===== src/rtl/regfile_pkg.sv =====
// Shared defaults and sizing helpers for the scoreboarded register file.
package regfile_pkg;

  parameter int unsigned DefaultDataW = 32;
  parameter int unsigned DefaultAddrW = 2;
  parameter int unsigned ZeroIdx      = 0;

  function automatic int unsigned depth_of(input int unsigned addr_w);
    return 32'd1 << addr_w;
  endfunction

endpackage


===== src/rtl/regfile_sb_if.sv =====
// Read, writeback and issue signals of the scoreboarded register file.
interface regfile_sb_if
  import regfile_pkg::*;
#(
  parameter int unsigned DATA_W = DefaultDataW,
  parameter int unsigned ADDR_W = DefaultAddrW
) ();

  logic              RegWrite;
  logic [ADDR_W-1:0] WriteRegNo;
  logic [DATA_W-1:0] WriteData;
  logic [ADDR_W-1:0] ReadReg1;
  logic [ADDR_W-1:0] ReadReg2;
  logic [DATA_W-1:0] ReadData1;
  logic [DATA_W-1:0] ReadData2;
  logic              ReadBusy1;
  logic              ReadBusy2;
  logic              IssueValid;
  logic [ADDR_W-1:0] IssueRegNo;
  logic              IssueReady;
  logic [ADDR_W:0]   BusyCount;

  modport slave (
    input  RegWrite, WriteRegNo, WriteData, ReadReg1, ReadReg2, IssueValid, IssueRegNo,
    output ReadData1, ReadData2, ReadBusy1, ReadBusy2, IssueReady, BusyCount
  );

  modport master (
    output RegWrite, WriteRegNo, WriteData, ReadReg1, ReadReg2, IssueValid, IssueRegNo,
    input  ReadData1, ReadData2, ReadBusy1, ReadBusy2, IssueReady, BusyCount
  );

endinterface


===== src/rtl/rf_scoreboard.sv =====
// Per-register busy tracking: issue reserves a destination, writeback releases it.
module rf_scoreboard
  import regfile_pkg::*;
#(
  parameter int unsigned ADDR_W   = DefaultAddrW,
  parameter bit          ZERO_REG = 1'b0,
  localparam int unsigned Depth   = depth_of(ADDR_W)
) (
  input  logic              clock,
  input  logic              reset,
  input  logic              reg_write_i,
  input  logic [ADDR_W-1:0] write_reg_no_i,
  input  logic              issue_valid_i,
  input  logic [ADDR_W-1:0] issue_reg_no_i,
  output logic              issue_ready_o,
  output logic [Depth-1:0]  busy_o,
  output logic [ADDR_W:0]   busy_count_o
);

  localparam int unsigned CntW = ADDR_W + 1;

  logic [Depth-1:0] busy_q, busy_d;
  logic             issue_is_zero;
  logic             issue_fire;

  assign issue_is_zero = ZERO_REG && (issue_reg_no_i == ADDR_W'(ZeroIdx));

  // A same-cycle writeback to the reserved register releases it in time for re-issue.
  assign issue_ready_o = ~busy_q[issue_reg_no_i] |
                         (reg_write_i && (write_reg_no_i == issue_reg_no_i));
  assign issue_fire    = issue_valid_i && issue_ready_o && !issue_is_zero;

  // Set is applied after clear so a same-edge issue keeps the register reserved.
  always_comb begin
    busy_d = busy_q;
    if (reg_write_i) busy_d[write_reg_no_i] = 1'b0;
    if (issue_fire)  busy_d[issue_reg_no_i] = 1'b1;
  end

  always_ff @(posedge clock) begin
    if (reset) busy_q <= '0;
    else       busy_q <= busy_d;
  end

  always_comb begin
    busy_count_o = '0;
    for (int i = 0; i < int'(Depth); i++) begin
      busy_count_o = busy_count_o + CntW'(busy_q[i]);
    end
  end

  assign busy_o = busy_q;

endmodule


===== src/rtl/regfile_sb.sv =====
// Register file with two bypassed combinational read ports, one write port and a busy scoreboard.
module regfile_sb
  import regfile_pkg::*;
#(
  parameter int unsigned DATA_W   = DefaultDataW,
  parameter int unsigned ADDR_W   = DefaultAddrW,
  parameter bit          ZERO_REG = 1'b0
) (
  input logic        clock,
  input logic        reset,
  regfile_sb_if.slave bus
);

  localparam int unsigned Depth = depth_of(ADDR_W);

  logic [DATA_W-1:0] mem_q [Depth];
  logic [Depth-1:0]  busy;
  logic              mem_we;

  rf_scoreboard #(
    .ADDR_W   (ADDR_W),
    .ZERO_REG (ZERO_REG)
  ) u_scoreboard (
    .clock          (clock),
    .reset          (reset),
    .reg_write_i    (bus.RegWrite),
    .write_reg_no_i (bus.WriteRegNo),
    .issue_valid_i  (bus.IssueValid),
    .issue_reg_no_i (bus.IssueRegNo),
    .issue_ready_o  (bus.IssueReady),
    .busy_o         (busy),
    .busy_count_o   (bus.BusyCount)
  );

  assign mem_we = bus.RegWrite && !(ZERO_REG && (bus.WriteRegNo == ADDR_W'(ZeroIdx)));

  always_ff @(posedge clock) begin
    if (reset) begin
      for (int i = 0; i < int'(Depth); i++) mem_q[i] <= '0;
    end else if (mem_we) begin
      mem_q[bus.WriteRegNo] <= bus.WriteData;
    end
  end

  // Zero-register override comes last so it also masks the bypass path.
  always_comb begin
    bus.ReadData1 = mem_q[bus.ReadReg1];
    bus.ReadBusy1 = busy[bus.ReadReg1];
    if (bus.RegWrite && (bus.WriteRegNo == bus.ReadReg1)) begin
      bus.ReadData1 = bus.WriteData;
      bus.ReadBusy1 = 1'b0;
    end
    if (ZERO_REG && (bus.ReadReg1 == ADDR_W'(ZeroIdx))) begin
      bus.ReadData1 = '0;
      bus.ReadBusy1 = 1'b0;
    end
  end

  always_comb begin
    bus.ReadData2 = mem_q[bus.ReadReg2];
    bus.ReadBusy2 = busy[bus.ReadReg2];
    if (bus.RegWrite && (bus.WriteRegNo == bus.ReadReg2)) begin
      bus.ReadData2 = bus.WriteData;
      bus.ReadBusy2 = 1'b0;
    end
    if (ZERO_REG && (bus.ReadReg2 == ADDR_W'(ZeroIdx))) begin
      bus.ReadData2 = '0;
      bus.ReadBusy2 = 1'b0;
    end
  end

endmodule

===== src/flat_wrapper.sv =====
// flat-port wrapper written by rule: the top's interface ports become plain ports
module regfile_sb_flat import regfile_pkg::*;
#(
  parameter int unsigned DATA_W   = DefaultDataW,
  parameter int unsigned ADDR_W   = DefaultAddrW,
  parameter bit          ZERO_REG = 1'b0
)
  (clock, reset, bus_RegWrite, bus_WriteRegNo, bus_WriteData, bus_ReadReg1, bus_ReadReg2, bus_IssueValid, bus_IssueRegNo, bus_ReadData1, bus_ReadData2, bus_ReadBusy1, bus_ReadBusy2, bus_IssueReady, bus_BusyCount);
  regfile_sb_if #(.DATA_W(DATA_W), .ADDR_W(ADDR_W)) bus_i ();
  input logic clock;
  input logic reset;
  input wire logic [$bits(bus_i.RegWrite)-1:0] bus_RegWrite;
  input wire logic [$bits(bus_i.WriteRegNo)-1:0] bus_WriteRegNo;
  input wire logic [$bits(bus_i.WriteData)-1:0] bus_WriteData;
  input wire logic [$bits(bus_i.ReadReg1)-1:0] bus_ReadReg1;
  input wire logic [$bits(bus_i.ReadReg2)-1:0] bus_ReadReg2;
  input wire logic [$bits(bus_i.IssueValid)-1:0] bus_IssueValid;
  input wire logic [$bits(bus_i.IssueRegNo)-1:0] bus_IssueRegNo;
  output wire logic [$bits(bus_i.ReadData1)-1:0] bus_ReadData1;
  output wire logic [$bits(bus_i.ReadData2)-1:0] bus_ReadData2;
  output wire logic [$bits(bus_i.ReadBusy1)-1:0] bus_ReadBusy1;
  output wire logic [$bits(bus_i.ReadBusy2)-1:0] bus_ReadBusy2;
  output wire logic [$bits(bus_i.IssueReady)-1:0] bus_IssueReady;
  output wire logic [$bits(bus_i.BusyCount)-1:0] bus_BusyCount;
  assign bus_i.RegWrite = bus_RegWrite;
  assign bus_i.WriteRegNo = bus_WriteRegNo;
  assign bus_i.WriteData = bus_WriteData;
  assign bus_i.ReadReg1 = bus_ReadReg1;
  assign bus_i.ReadReg2 = bus_ReadReg2;
  assign bus_i.IssueValid = bus_IssueValid;
  assign bus_i.IssueRegNo = bus_IssueRegNo;
  assign bus_ReadData1 = bus_i.ReadData1;
  assign bus_ReadData2 = bus_i.ReadData2;
  assign bus_ReadBusy1 = bus_i.ReadBusy1;
  assign bus_ReadBusy2 = bus_i.ReadBusy2;
  assign bus_IssueReady = bus_i.IssueReady;
  assign bus_BusyCount = bus_i.BusyCount;
  regfile_sb #(.DATA_W(DATA_W), .ADDR_W(ADDR_W), .ZERO_REG(ZERO_REG)) u_core (.clock(clock), .reset(reset), .bus(bus_i));
endmodule

===== config.mk =====
export PLATFORM = asap7
export DESIGN_NAME = regfile_sb_flat
export DESIGN_NICKNAME = d
export VERILOG_FILES = /design/src/rtl/regfile_pkg.sv /design/src/rtl/regfile_sb_if.sv /design/src/rtl/rf_scoreboard.sv /design/src/rtl/regfile_sb.sv /design/src/flat_wrapper.sv
export SDC_FILE = /design/constraint.sdc
export NUM_CORES = 1
export LEC_CHECK = 0
export BUFFER_PORTS_ARGS = -buffer_cell BUFx2_ASAP7_75t_R
export CORE_MARGIN = 2.5
export CORE_UTILIZATION = 42
export CORNER = WC
export CTS_BUF_LIST = BUFx4_ASAP7_75t_R BUFx8_ASAP7_75t_R
export CTS_CLUSTER_DIAMETER = 15
export CTS_CLUSTER_SIZE = 24
export DETAILED_ROUTE_END_ITERATION = 16
export PLACE_DENSITY = 0.65
export SYNTH_ARGS = -nofsm -noshare
export SYNTH_HDL_FRONTEND = slang
export SYNTH_SLANG_ARGS = --single-unit

===== constraint.sdc =====
# times in ps, capacitances in fF
create_clock -name clock -period 710 [get_ports clock]
set_input_delay 142 -clock clock [delete_from_list [all_inputs] [get_ports clock]]
set_output_delay 142 -clock clock [all_outputs]
set_load 0.5 [all_outputs]

Word level (Yosys, flattened, before mapping)
Memory sizes are Yosys's and may differ from the RTL's.
Cells that the tools add are included.
- memories: 1
- memory bits (writable): 128
- output and inout bits: 70
- word-level logic and storage cells: 50
- bits in registers: 4
- memory list (name ; words ; width ; read ports ; clocked after Yosys merged registers in ; wr ports ; line ; text):
    u_core.mem_q ; 4 ; 32 ; 2 ; 0 ; 4 ; regfile_sb.sv:16 ; logic [DATA_W-1:0] mem_q [Depth];
- add/subtract/negate cells: 3
- bitwise operators: 5
- mux-type cells: 24
- equality and inequality tests: 3
- reduce and logical (&&, ||, !) cells: 7
- order comparisons: 6
- operators with widths (kind ; number):
    $mux 32 ; 3
    $reduce_or 32->1 ; 1
    $mux 1 ; 13
    $lt 2x3->1 const B ; 4
    $mux 4 ; 2
    $bmux 1 s2 ; 3
    $eq 2x2->1 ; 3
    $logic_and 1x1->1 ; 6
    $and 4x4->4 ; 1
    $demux 1 s2 ; 2
    $ge 2x1->1 const B ; 2
    $not 4->4 ; 1
    $or 4x4->4 ; 1
    $add 2x1->3 ; 1
    $add 3x1->3 ; 1
    $add 1x1->2 ; 1
    $mux 2 ; 1
    $not 1->1 ; 1
    $or 1x1->1 ; 1

Depth between registers and ports, before layout
Gate-level depths: netlist of the first run.
- depth after elaboration: 9
- mapped depth: 7
- mapped depth without buffers: 4

Cells and area by module
From an unflattened synthesis of the first run, not the netlist that was laid out.
- cells, all modules: 1159
- area total of the unflattened synthesis: 138.306 um^2
- modules (own cells, without submodules) (module ; area each (um^2) ; cells each ; times used):
    regfile_sb ; 133.334 ; 1116 ; 1
    rf_scoreboard ; 4.972 ; 43 ; 1

Least setup slack after synthesis of the first run
OpenSTA, ideal clock, no wires.
- path type: input port to output port
- start: input port bus_WriteRegNo[1]
- end: output port bus_ReadData2[10]
- cell stages on the path: 6
- data arrival time: 365.1 ps
- required time: 568.0 ps
- setup slack: 202.9 ps
- path buffers: 2
- cell sequence: BUFx6f XOR2x2 NOR3x2 BUFx6f OR3x1 OA21x2
- longest elaborated chain between the ends: 3
- RTL lines (element ; line ; text):
    start: declaration ; flat_wrapper.sv:13 ; input wire logic [$bits(bus_i.WriteRegNo)-1:0] bus_WriteRegNo;
    $eq 2x2->1 ; regfile_sb.sv:62 ; if (bus.RegWrite && (bus.WriteRegNo == bus.ReadReg2)) begin
    $logic_and 1x1->1 ; regfile_sb.sv:62 ;
    $mux 32 ; regfile_sb.sv:62 ;
    end: declaration ; flat_wrapper.sv:20 ; output wire logic [$bits(bus_i.ReadData2)-1:0] bus_ReadData2;
No other way between the ends.

Worst setup path after layout of the first run
- start: input port bus_ReadReg1[1]
- end: output port bus_ReadData1[12]
- longest elaborated chain between the ends: 3
- RTL lines (element ; line ; text):
    start: declaration ; flat_wrapper.sv:15 ; input wire logic [$bits(bus_i.ReadReg1)-1:0] bus_ReadReg1;
    branches (longest 2 deep; another with $mem_v2 4x32) ; -- ;
    $mux 32 * ; regfile_sb.sv:49 ; if (bus.RegWrite && (bus.WriteRegNo == bus.ReadReg1)) begin
    end: declaration ; flat_wrapper.sv:19 ; output wire logic [$bits(bus_i.ReadData1)-1:0] bus_ReadData1;
Every way passes the cells marked *.

==> impl_metrics.env, run 1 <==
export IMPL_grt_max_degree=76
export IMPL_worstPathCellList="BUFx5 > BUFx6f > NAND2x1 > OA211x2 > OR3x1 > OA21x2 > BUFx2"
export IMPL_clock_skew_ps=0.345
export IMPL_slowest_delay_ps=80
export IMPL_synth_top_cell_area_share=0.306
export IMPL_cts_buffers=17
export IMPL_critPathKind="primary input to output pin"
export IMPL_p_comb_frac=0.238
export IMPL_dr_pass1_iters=4
export IMPL_swShare=0.289
export IMPL_netSwitchingPower_w=0.000124
export IMPL_num_vias=9670
export IMPL_synth_commonest_cells="NAND2x1, OA211x2, OR3x1"
export IMPL_seq_power_share=0.430
export IMPL_leakage_nw=1630
export IMPL_critPathBufInv=3
export IMPL_finalCriticalPeriod_ps=645
export IMPL_ant_nets=0
export IMPL_cts_tree="done"
export IMPL_yosys_cell_count_top_type="NAND2x1"
export IMPL_cp_max_fo=75
export IMPL_final_max_slew_viol_count=0
export IMPL_cts_buffer_depth=2
export IMPL_async_reset_ff_frac=0
export IMPL_fmax_ghz=1.55
export IMPL_cap_viol_max_count=0
export IMPL_status="finished clean"
export IMPL_dpl_instance_area_um2=127
export IMPL_fillerInstances=1549
export IMPL_crit_start="bus_ReadReg1[1]"
export IMPL_port_buffers=113
export IMPL_slew_headroom=0.196
export IMPL_seq_area_frac_synth=0.306
export IMPL_drc_errors=0
export IMPL_reg2reg_from="u_core.u_scoreboard.busy_o[3]"
export IMPL_grtUsageTotal=0.0743
export IMPL_routedWlPerCell_um=2.67
export IMPL_worstSkewPairLatency_ps=116
export IMPL_gp_congestion=0.536
export IMPL_drtIter0Drc=243
export IMPL_diodes=0
export IMPL_placementRows=63
export IMPL_cts_hold_buf=0
export IMPL_final_nets=1108
export IMPL_min_from="bus_WriteData[5]"
export IMPL_total_power_w=0.000430
export IMPL_ys_ff_latch=132
export IMPL_final_cell_area_um2=132
export IMPL_dp_hpwl_um=2170
export IMPL_syn_area_per_cell_um2=0.120
export IMPL_required_ps=568
export IMPL_hold_violations=0
export IMPL_hp_class="primary input to flip-flop"
export IMPL_routed_wl_um=3200
export IMPL_dieHeight_um=22.3
export IMPL_synthTopCellsByArea="DFFHQNx1, OA211x2, NAND2x1"
export IMPL_setup_tns_ps=0
export IMPL_syn_nets=1097
export IMPL_netlist_area_um2=126
export IMPL_grt_overflow_total=0
export IMPL_critPathLaunchType="primary input"
export IMPL_rsz0062_at_grt="false"
export IMPL_m4_length_um=336
export IMPL_synthFlopType="DFFHQNx1"
export IMPL_fp_dieW_um=22.3
export IMPL_areaGrowthSynthToFinish_pct=4.42
export IMPL_p_int_w=0.000304
export IMPL_pwr_share_clk=0.333
export IMPL_post_route_util=0.449
export IMPL_highest_layer="M5"
export IMPL_powerDensity_nw_per_um2=3270
export IMPL_fp_coreArea_um2=293
export IMPL_ir_drop_uv=1130
export IMPL_m3WireLength_um=1560
export IMPL_worst_endpoint_arrival_ps=503
export IMPL_syn_instance_count=1052
export IMPL_worst_pin_slew_ps=257
export IMPL_cts_root_buf="BUFx4"
export IMPL_crit_family="buffers and inverters"
export IMPL_postCtsSetupBuffers=0
export IMPL_synth_cell_types=29
export IMPL_ctsHtreeMaxLevel=4
export IMPL_worst_path_max_delay_cell="BUFx6f"
export IMPL_synth_top_cell_by_area="DFFHQNx1"
export IMPL_wl_m2_um=1220
export IMPL_post_cts_resized=0
export IMPL_setup_viol=0
export IMPL_grt_pass1_wl_um=4750
export IMPL_die_area_um2=498
export IMPL_end_kind="output pin"
export IMPL_cts_clk_slew_worst_paths_ps=27
export IMPL_initial_utilization=0.430
export IMPL_first_global_vias=8206
export IMPL_hold_worst_slack_ps=67.8
export IMPL_yosysWarnings=1
export IMPL_vias_per_cell=8.06
export IMPL_min_period_over_period=0.908
export IMPL_io_pins=114
export IMPL_drive_above_1_share=0.395
export IMPL_cts_sinks=132
## worst paths after layout
| kind | to | slack [ps] | cells past startpoint |
|---|---|---|---|
| worst min register to register | u_core.mem_q[0][10] | 93 | 2 |
| worst max-delay path | bus_ReadData1[12] | 65 | 7 |
| worst min-delay path | u_core.mem_q[1][5] | 68 | 2 |
| worst max register to register | u_core.u_scoreboard.busy_o[3] | 417 | 4 |
## cells by family after synthesis
kind of cell    synth area share
flops                      0.306
fa+ha+maj                0.00162
compound gates             0.304
buf+inv                    0.131
simple gates               0.246
xor+xnor                  0.0104
## area by class of cell
class                           count  area, um^2  area share
Multi-Input combinational cell    697        70.9       0.539
Clock buffer                       18        3.08      0.0234
Tap cell                          126        3.67      0.0279
Clock inverter                     12        1.21     0.00920
Timing Repair Buffer              138        10.7      0.0814
Sequential cell                   132        38.5       0.293
Inverter                           77        3.47      0.0264
## cells in the final DEF (no fill, tap or decap), types with 2 or more instances in the layout
cell        n
XNOR2x2     4
BUFx5       6
NAND2x1   170
AND2x2     11
AND3x2      2
AO21x1      7
INVx1      72
AO32x1     31
BUFx3       6
XOR2x2      2
OA211x2   152
AND2x4      2
BUFx2     122
OR3x2       2
INVx2       7
AND3x1      4
DFFHQNx1  132
BUFx8      17
INVx3       4
OAI21x1    81
BUFx6f      4
OR2x2       6
INVx5       3
OA21x2     68
XOR2x1      2
OR3x1     149
## power by group through the flow
stage / clock network (W) / logic [W] / registers (W)
finish: 0.000143 / 0.000102 / 0.000185
CTS: 0.000144 / 0.000103 / 0.000185
detailed placement: 0 / 0.000103 / 0.000191
global placement: 0 / 0.000102 / 0.000191
global route: 0.000149 / 0.000108 / 0.000185
floorplan: 0 / 0.0000814 / 0.000190
## metrics by stage
| step | instances | setup slack (ps) |
|---|---|---|
| after detailed placement | 1170 | 72.5 |
| after global placement | 1170 | 75.8 |
| after global routing | 1200 | 52.1 |
| after floorplan | 1052 | 203 |
| final | 1200 | 65.1 |
| after CTS | 1200 | 72.5 |
## sequential cells by signal, summed over array words and instances (netlist names)
| register | cells |
|---|---|
| u_core.mem_q | 128 |
| u_core.u_scoreboard.busy_o | 4 |
## worst reg2reg max path: stages, from the launching register on
cell and delay (ps):
DFFHQNx1 117, AND2x2 53, AO21x1 37, OA21x2 39
AO32x1 45
## layer usage
metal  vias to the layer above  global-route usage
M5                           0              0.0174
M1                        3671                   -
M7                           -                   0
M6                           0                   0
M2                        5328               0.164
M3                         579               0.150
M4                          92              0.0277
No activity file was read; power rests on OpenSTA's default activity.
==> run 2, diff against run 1 <==
--- a/config.mk
+++ b/config.mk
@@ -6,6 +6,8 @@
 export NUM_CORES = 1
 export LEC_CHECK = 0
 export BUFFER_PORTS_ARGS = -buffer_cell BUFx2_ASAP7_75t_R
+export CELL_PAD_IN_SITES_DETAIL_PLACEMENT = 0
+export CELL_PAD_IN_SITES_GLOBAL_PLACEMENT = 1
 export CORE_MARGIN = 2.5
 export CORE_UTILIZATION = 42
 export CORNER = WC
@@ -13,7 +15,7 @@
 export CTS_CLUSTER_DIAMETER = 15
 export CTS_CLUSTER_SIZE = 24
 export DETAILED_ROUTE_END_ITERATION = 16
-export PLACE_DENSITY = 0.65
+export PLACE_DENSITY = 0.79
 export SYNTH_ARGS = -nofsm -noshare
 export SYNTH_HDL_FRONTEND = slang
 export SYNTH_SLANG_ARGS = --single-unit
==> constraint.sdc (replaced) <==
# times in ps, capacitances in fF
create_clock -name clock -period 710 [get_ports clock]
set_input_delay 35.5 -clock clock [delete_from_list [all_inputs] [get_ports clock]]
set_output_delay 35.5 -clock clock [all_outputs]
set_load 0.5 [all_outputs]
==> run 2 against run 1 <==
Compared with the run above:
- non-clock buffer count is 61 higher
- register-to-register slack worse by 25 ps
- worst hold slack worse by 64 ps
- critical path type unchanged
- first-iteration DRC count is 18% higher
- die area stayed put
- wire length is 2.2% higher
- fmax is 21% higher
- critical path depth stayed put
- design area is 2.9% higher
- final cell count is 5.3% higher
==> impl_metrics.env, run 2 (synthesis results as in run 1) <==
export IMPL_io_pins=114
export IMPL_cap_viol_max_count=0
export IMPL_dr_pass1_iters=4
export IMPL_drc_errors=0
export IMPL_drtIter0Drc=287
export IMPL_min_from="bus_WriteData[5]"
export IMPL_fp_coreArea_um2=293
export IMPL_setup_tns_ps=0
export IMPL_critPathLaunchType="primary input"
export IMPL_whs_path_depth=4
export IMPL_top_register="u_core.mem_q"
export IMPL_grt_overflow_total=0
export IMPL_final_max_slew_viol_count=0
export IMPL_worst_endpoint_arrival_ps=497
export IMPL_placementRows=63
export IMPL_cts_clk_slew_worst_paths_ps=28
export IMPL_postCtsSetupBuffers=0
export IMPL_hold_worst_slack_ps=3.55
export IMPL_cts_sinks=132
export IMPL_post_cts_resized=0
export IMPL_ant_nets=0
export IMPL_rsz0062_at_grt="false"
export IMPL_hp_class="primary input to flip-flop"
export IMPL_diodes=0
export IMPL_first_global_vias=8863
export IMPL_final_common_cell="BUFx2"
export IMPL_vias_per_cell=7.96
export IMPL_ff2ff_path_depth=5
export IMPL_cp_max_fo=35
export IMPL_cts_tree="done"
export IMPL_status="finished clean"
export IMPL_pre_cts_slack_ps=187
export IMPL_fp_dieW_um=22.3
export IMPL_end_kind="output pin"
export IMPL_cts_hold_buf=66
export IMPL_largest_reg_flops=128
export IMPL_seq_power_share=0.427
export IMPL_routedWlPerCell_um=2.59
export IMPL_p_int_w=0.000305
export IMPL_dp_hpwl_um=2100
export IMPL_num_vias=10052
export IMPL_total_power_w=0.000432
export IMPL_holdPathEnd="u_core.mem_q[3][5]"
export IMPL_grt_max_degree=69
export IMPL_slew_headroom=0.212
export IMPL_cts_root_buf="BUFx4"
export IMPL_setup_viol=0
export IMPL_clock_skew_ps=0.261
export IMPL_ctsHtreeMaxLevel=4
export IMPL_regToRegEndpoint="u_core.u_scoreboard.busy_o[3]"
export IMPL_port_buffers=113
export IMPL_fmax_ghz=1.88
export IMPL_pwr_share_clk=0.326
export IMPL_initial_utilization=0.430
export IMPL_cts_buffer_depth=2
export IMPL_p_comb_frac=0.247
export IMPL_dieHeight_um=22.3
export IMPL_hold_violations=0
export IMPL_post_route_util=0.462
export IMPL_swShare=0.290
export IMPL_die_area_um2=498
export IMPL_leakage_nw=1670
export IMPL_grtUsageTotal=0.0763
export IMPL_fillerInstances=1599
export IMPL_grt_pass1_wl_um=4900
export IMPL_powerDensity_nw_per_um2=3190
export IMPL_reg2reg_from="u_core.u_scoreboard.busy_o[3]"
export IMPL_setup_ws_ps=178
export IMPL_ir_drop_uv=1190
export IMPL_r2r_setup_slack_ps=391
export IMPL_gp_congestion=0.538
export IMPL_final_nets=1169
export IMPL_routed_wl_um=3270
export IMPL_finalCriticalPeriod_ps=532
export IMPL_min_period_over_period=0.749
export IMPL_final_cell_mix="BUFx2, NAND2x1, OA211x2"
export IMPL_worstSkewPairLatency_ps=116
export IMPL_netSwitchingPower_w=0.000125
export IMPL_worst_pin_slew_ps=252
export IMPL_required_ps=675
export IMPL_areaGrowthSynthToFinish_pct=7.49
export IMPL_drive_above_1_share=0.428
export IMPL_critPathKind="primary input to output pin"
export IMPL_cts_buffers=17
## run 2: worst max path at each step
stage / from / end / cells after the start
finish: bus_ReadReg1[0] / bus_ReadData1[27] / 7
floorplan: u_core.u_scoreboard.busy_o[3] / u_core.u_scoreboard.busy_o[3] / 5
CTS: bus_ReadReg1[0] / bus_ReadData1[27] / 7
global placement: bus_ReadReg1[0] / bus_ReadData1[27] / 7
global route: bus_ReadReg1[0] / bus_ReadData1[27] / 7
detailed placement: bus_ReadReg1[0] / bus_ReadData1[27] / 7
## run 2: stage by stage
stage / cell area (um^2) / instances
final: 135 / 1263
after global routing: 135 / 1263
after CTS: 135 / 1260
after detailed placement: 126 / 1162
after global placement: 126 / 1162
after floorplan: 126 / 1052
## run 2: power by group through the flow
stage               logic (W)  clock network, W  registers [W]
finish               0.000107          0.000141       0.000185
floorplan           0.0000814                 0       0.000190
detailed placement   0.000102                 0       0.000191
global placement     0.000102                 0       0.000191
CTS                  0.000107          0.000141       0.000185
global route         0.000113          0.000147       0.000185
## run 2: layer usage
| layer | up-vias | wire [um] | track usage |
|---|---|---|---|
| M1 | 3794 | - | - |
| M2 | 5588 | 1330 | 0.179 |
| M3 | 576 | 1550 | 0.150 |
| M4 | 94 | 289 | 0.0194 |
| M5 | 0 | 104 | 0.0212 |
| M6 | 0 | 0 | 0 |
| M7 | - | 0 | 0 |
## run 2: layout make-up
class                   instances  area (um^2)  area share
multi-input cells             697         70.9       0.524
repair buffers                199         14.8       0.109
flip-flops and latches        132         38.5       0.284
clock buffers                  18         3.00      0.0222
clock inverters                14         1.06     0.00786
inverters                      77         3.47      0.0256
well taps                     126         3.67      0.0271
## run 2: critical path: stages
cell and delay (ps):
BUFx2 100, XOR2x1 69, NOR3x1 94, BUFx6f 69, OR3x1 53, OA21x2 29, BUFx2 31
==> run 3, diff against run 2 <==
--- a/config.mk
+++ b/config.mk
@@ -15,7 +15,7 @@
 export CTS_CLUSTER_DIAMETER = 15
 export CTS_CLUSTER_SIZE = 24
 export DETAILED_ROUTE_END_ITERATION = 16
-export PLACE_DENSITY = 0.79
+export PLACE_DENSITY = 0.82
 export SYNTH_ARGS = -nofsm -noshare
 export SYNTH_HDL_FRONTEND = slang
 export SYNTH_SLANG_ARGS = --single-unit
==> constraint.sdc (replaced) <==
# times in ps, capacitances in fF
create_clock -name clock -period 450 [get_ports clock]
set_input_delay 22.5 -clock clock [delete_from_list [all_inputs] [get_ports clock]]
set_output_delay 22.5 -clock clock [all_outputs]
set_load 0.5 [all_outputs]
==> run 3 against run 2 <==
Compared with the run above:
- critical endpoint is now bus_BusyCount[1]
- highest routed layer unchanged
- clock skew about the same
- register-to-register slack got worse by 230 ps
- largest power group unchanged
- combinational power increased by 60%
==> impl_metrics.env, run 3 (synthesis results as in run 1) <==
export IMPL_status="finished clean"
export IMPL_drc_errors=0
export IMPL_use_m4=0.0234
export IMPL_cp_depth=4
export IMPL_cts_sinks=132
export IMPL_crit_start="u_core.u_scoreboard.busy_o[1]"
export IMPL_cts_root_buf="BUFx4"
export IMPL_dieHeight_um=22.3
export IMPL_rsz0062_at_grt="false"
export IMPL_gp_congestion=0.550
export IMPL_busiest_layer="M2"
export IMPL_reg2reg_from="u_core.u_scoreboard.busy_o[1]"
export IMPL_cp_max_fo=4
export IMPL_ff2ff_path_depth=5
export IMPL_finalCriticalPeriod_ps=429
export IMPL_io_pins=114
export IMPL_ir_drop_uv=2020
export IMPL_grt_max_degree=82
export IMPL_final_common_cell="BUFx2"
export IMPL_crit_family="XOR/XNOR gates"
export IMPL_total_power_w=0.000695
export IMPL_ctsHtreeMaxLevel=4
export IMPL_dp_hpwl_um=2120
export IMPL_num_vias=10284
export IMPL_fp_dieW_um=22.3
export IMPL_placementRows=63
export IMPL_final_cell_area_um2=138
export IMPL_worstSkewPairLatency_ps=117
export IMPL_critPathLaunchType="flip-flop"
export IMPL_drive_above_1_share=0.445
export IMPL_setup_viol=0
export IMPL_r2r_setup_slack_ps=162
export IMPL_die_area_um2=498
export IMPL_m3_usage=0.153
export IMPL_areaGrowthSynthToFinish_pct=9.92
export IMPL_worst_endpoint_arrival_ps=406
export IMPL_port_buffers=113
export IMPL_final_nets=1204
export IMPL_regToRegEndpoint="u_core.u_scoreboard.busy_o[0]"
export IMPL_grt_pass1_wl_um=4930
export IMPL_hp_class="primary input to flip-flop"
export IMPL_cts_buffers=17
export IMPL_min_period_over_period=0.953
export IMPL_cts_tree="done"
export IMPL_endpoint="bus_BusyCount[1]"
export IMPL_top_register="u_core.mem_q"
export IMPL_slowest_delay_ps=93
export IMPL_critPathKind="flip-flop to output pin"
export IMPL_m2_usage=0.173
export IMPL_worst_pin_slew_ps=224
export IMPL_largest_reg_flops=128
export IMPL_routedWlPerCell_um=2.52
export IMPL_leakage_nw=1740
export IMPL_cap_viol_max_count=0
export IMPL_dpl_instance_area_um2=127
export IMPL_ant_nets=0
export IMPL_grt_overflow_total=0
export IMPL_routed_wl_um=3280
export IMPL_fin_cells=1298
export IMPL_final_max_slew_viol_count=0
export IMPL_final_cell_mix="BUFx2, NAND2x1, OA211x2"
export IMPL_hold_worst_slack_ps=6.49
export IMPL_diodes=0
export IMPL_end_kind="output pin"
export IMPL_worstPathCellList="XNOR2x2 > FAx1 > XNOR2x2 > BUFx2"
export IMPL_slew_headroom=0.300
export IMPL_drtIter0Drc=296
export IMPL_powerDensity_nw_per_um2=5020
export IMPL_fp_coreArea_um2=293
export IMPL_vias_per_cell=7.92
export IMPL_cts_buffer_depth=2
export IMPL_cp_common_cell="XNOR2x2"
export IMPL_dr_pass1_iters=6
export IMPL_hold_violations=0
export IMPL_critPathBufInv=1
export IMPL_setup_tns_ps=0
export IMPL_first_global_vias=9025
export IMPL_fmax_ghz=2.33
export IMPL_initial_utilization=0.430
export IMPL_grtUsageTotal=0.0766
export IMPL_worst_path_max_delay_cell="DFFHQNx1"
export IMPL_dp_cells=1171
export IMPL_required_ps=428
export IMPL_cts_clk_slew_worst_paths_ps=26
export IMPL_clock_skew_ps=0.260
[run 3: cell types whose count changed in the layout (fill, tap and decap cells not counted), sizes merged]
cell / change
BUF: +37
INV: -2
[run 3: cell type report]
cell class              instances  area, um^2
multi-input cells             697        70.9
clock inverters                12       0.977
well taps                     126        3.67
clock buffers                  20        3.35
fillers                      1561         155
inverters                      77        3.47
repair buffers                234        17.6
flip-flops and latches        132        38.5
[run 3: worst min-delay path by stage]
| stage | start | slack [ps] | end | depth (start not counted) |
|---|---|---|---|---|
| 4_1_cts | bus_WriteData[14] | 0.07 | u_core.mem_q[1][14] | 4 |
| 3_5_place_dp | bus_WriteData[13] | 72 | u_core.mem_q[1][13] | 2 |
| 5_1_grt | bus_WriteData[12] | 0.8 | u_core.mem_q[1][12] | 4 |
| 2_1_floorplan | bus_WriteData[15] | 49 | u_core.mem_q[2][15] | 2 |
| 3_3_place_gp | bus_WriteData[11] | 72 | u_core.mem_q[1][11] | 2 |
| 6_report | bus_WriteData[12] | 6 | u_core.mem_q[1][12] | 4 |
[run 3: per-stage QoR]
step / setup WS (ps) / utilization
after floorplan: 146 / -
after global placement: 51.9 / 0.434
after detailed placement: 49.6 / 0.434
after CTS: 11.2 / 0.471
after global routing: 2.40 / 0.473
final: 21.1 / 0.473
[run 3: power by group]
part / leakage, nW / internal (W) / switching [W]
sequential: 340 / 0.000285 / 0.00000567
clock: 77.9 / 0.000121 / 0.000112
combinational: 1320 / 0.0000884 / 0.0000811
[run 3: layer usage]
| layer | part of all wire | wire (um) |
|---|---|---|
| M2 | 0.38 | 1230 |
| M3 | 0.48 | 1580 |
| M4 | 0.11 | 353 |
| M5 | 0.033 | 108 |
| M6 | 0 | 0 |
| M7 | 0 | 0 |
[run 3: repair_timing]
item,4_1_cts,5_1_grt
setup buffers,1,1
endpoints found under the setup margin,1,1
gates resized for setup,0,0
hold buffers,87,6
pin swaps,0,2
hold endpoints to repair,127,6
[run 3: tightest hold or removal path, cell delays in order]
cell,delay [ps]
BUFx2,23
BUFx2,31
BUFx2,32
AO32x1,34
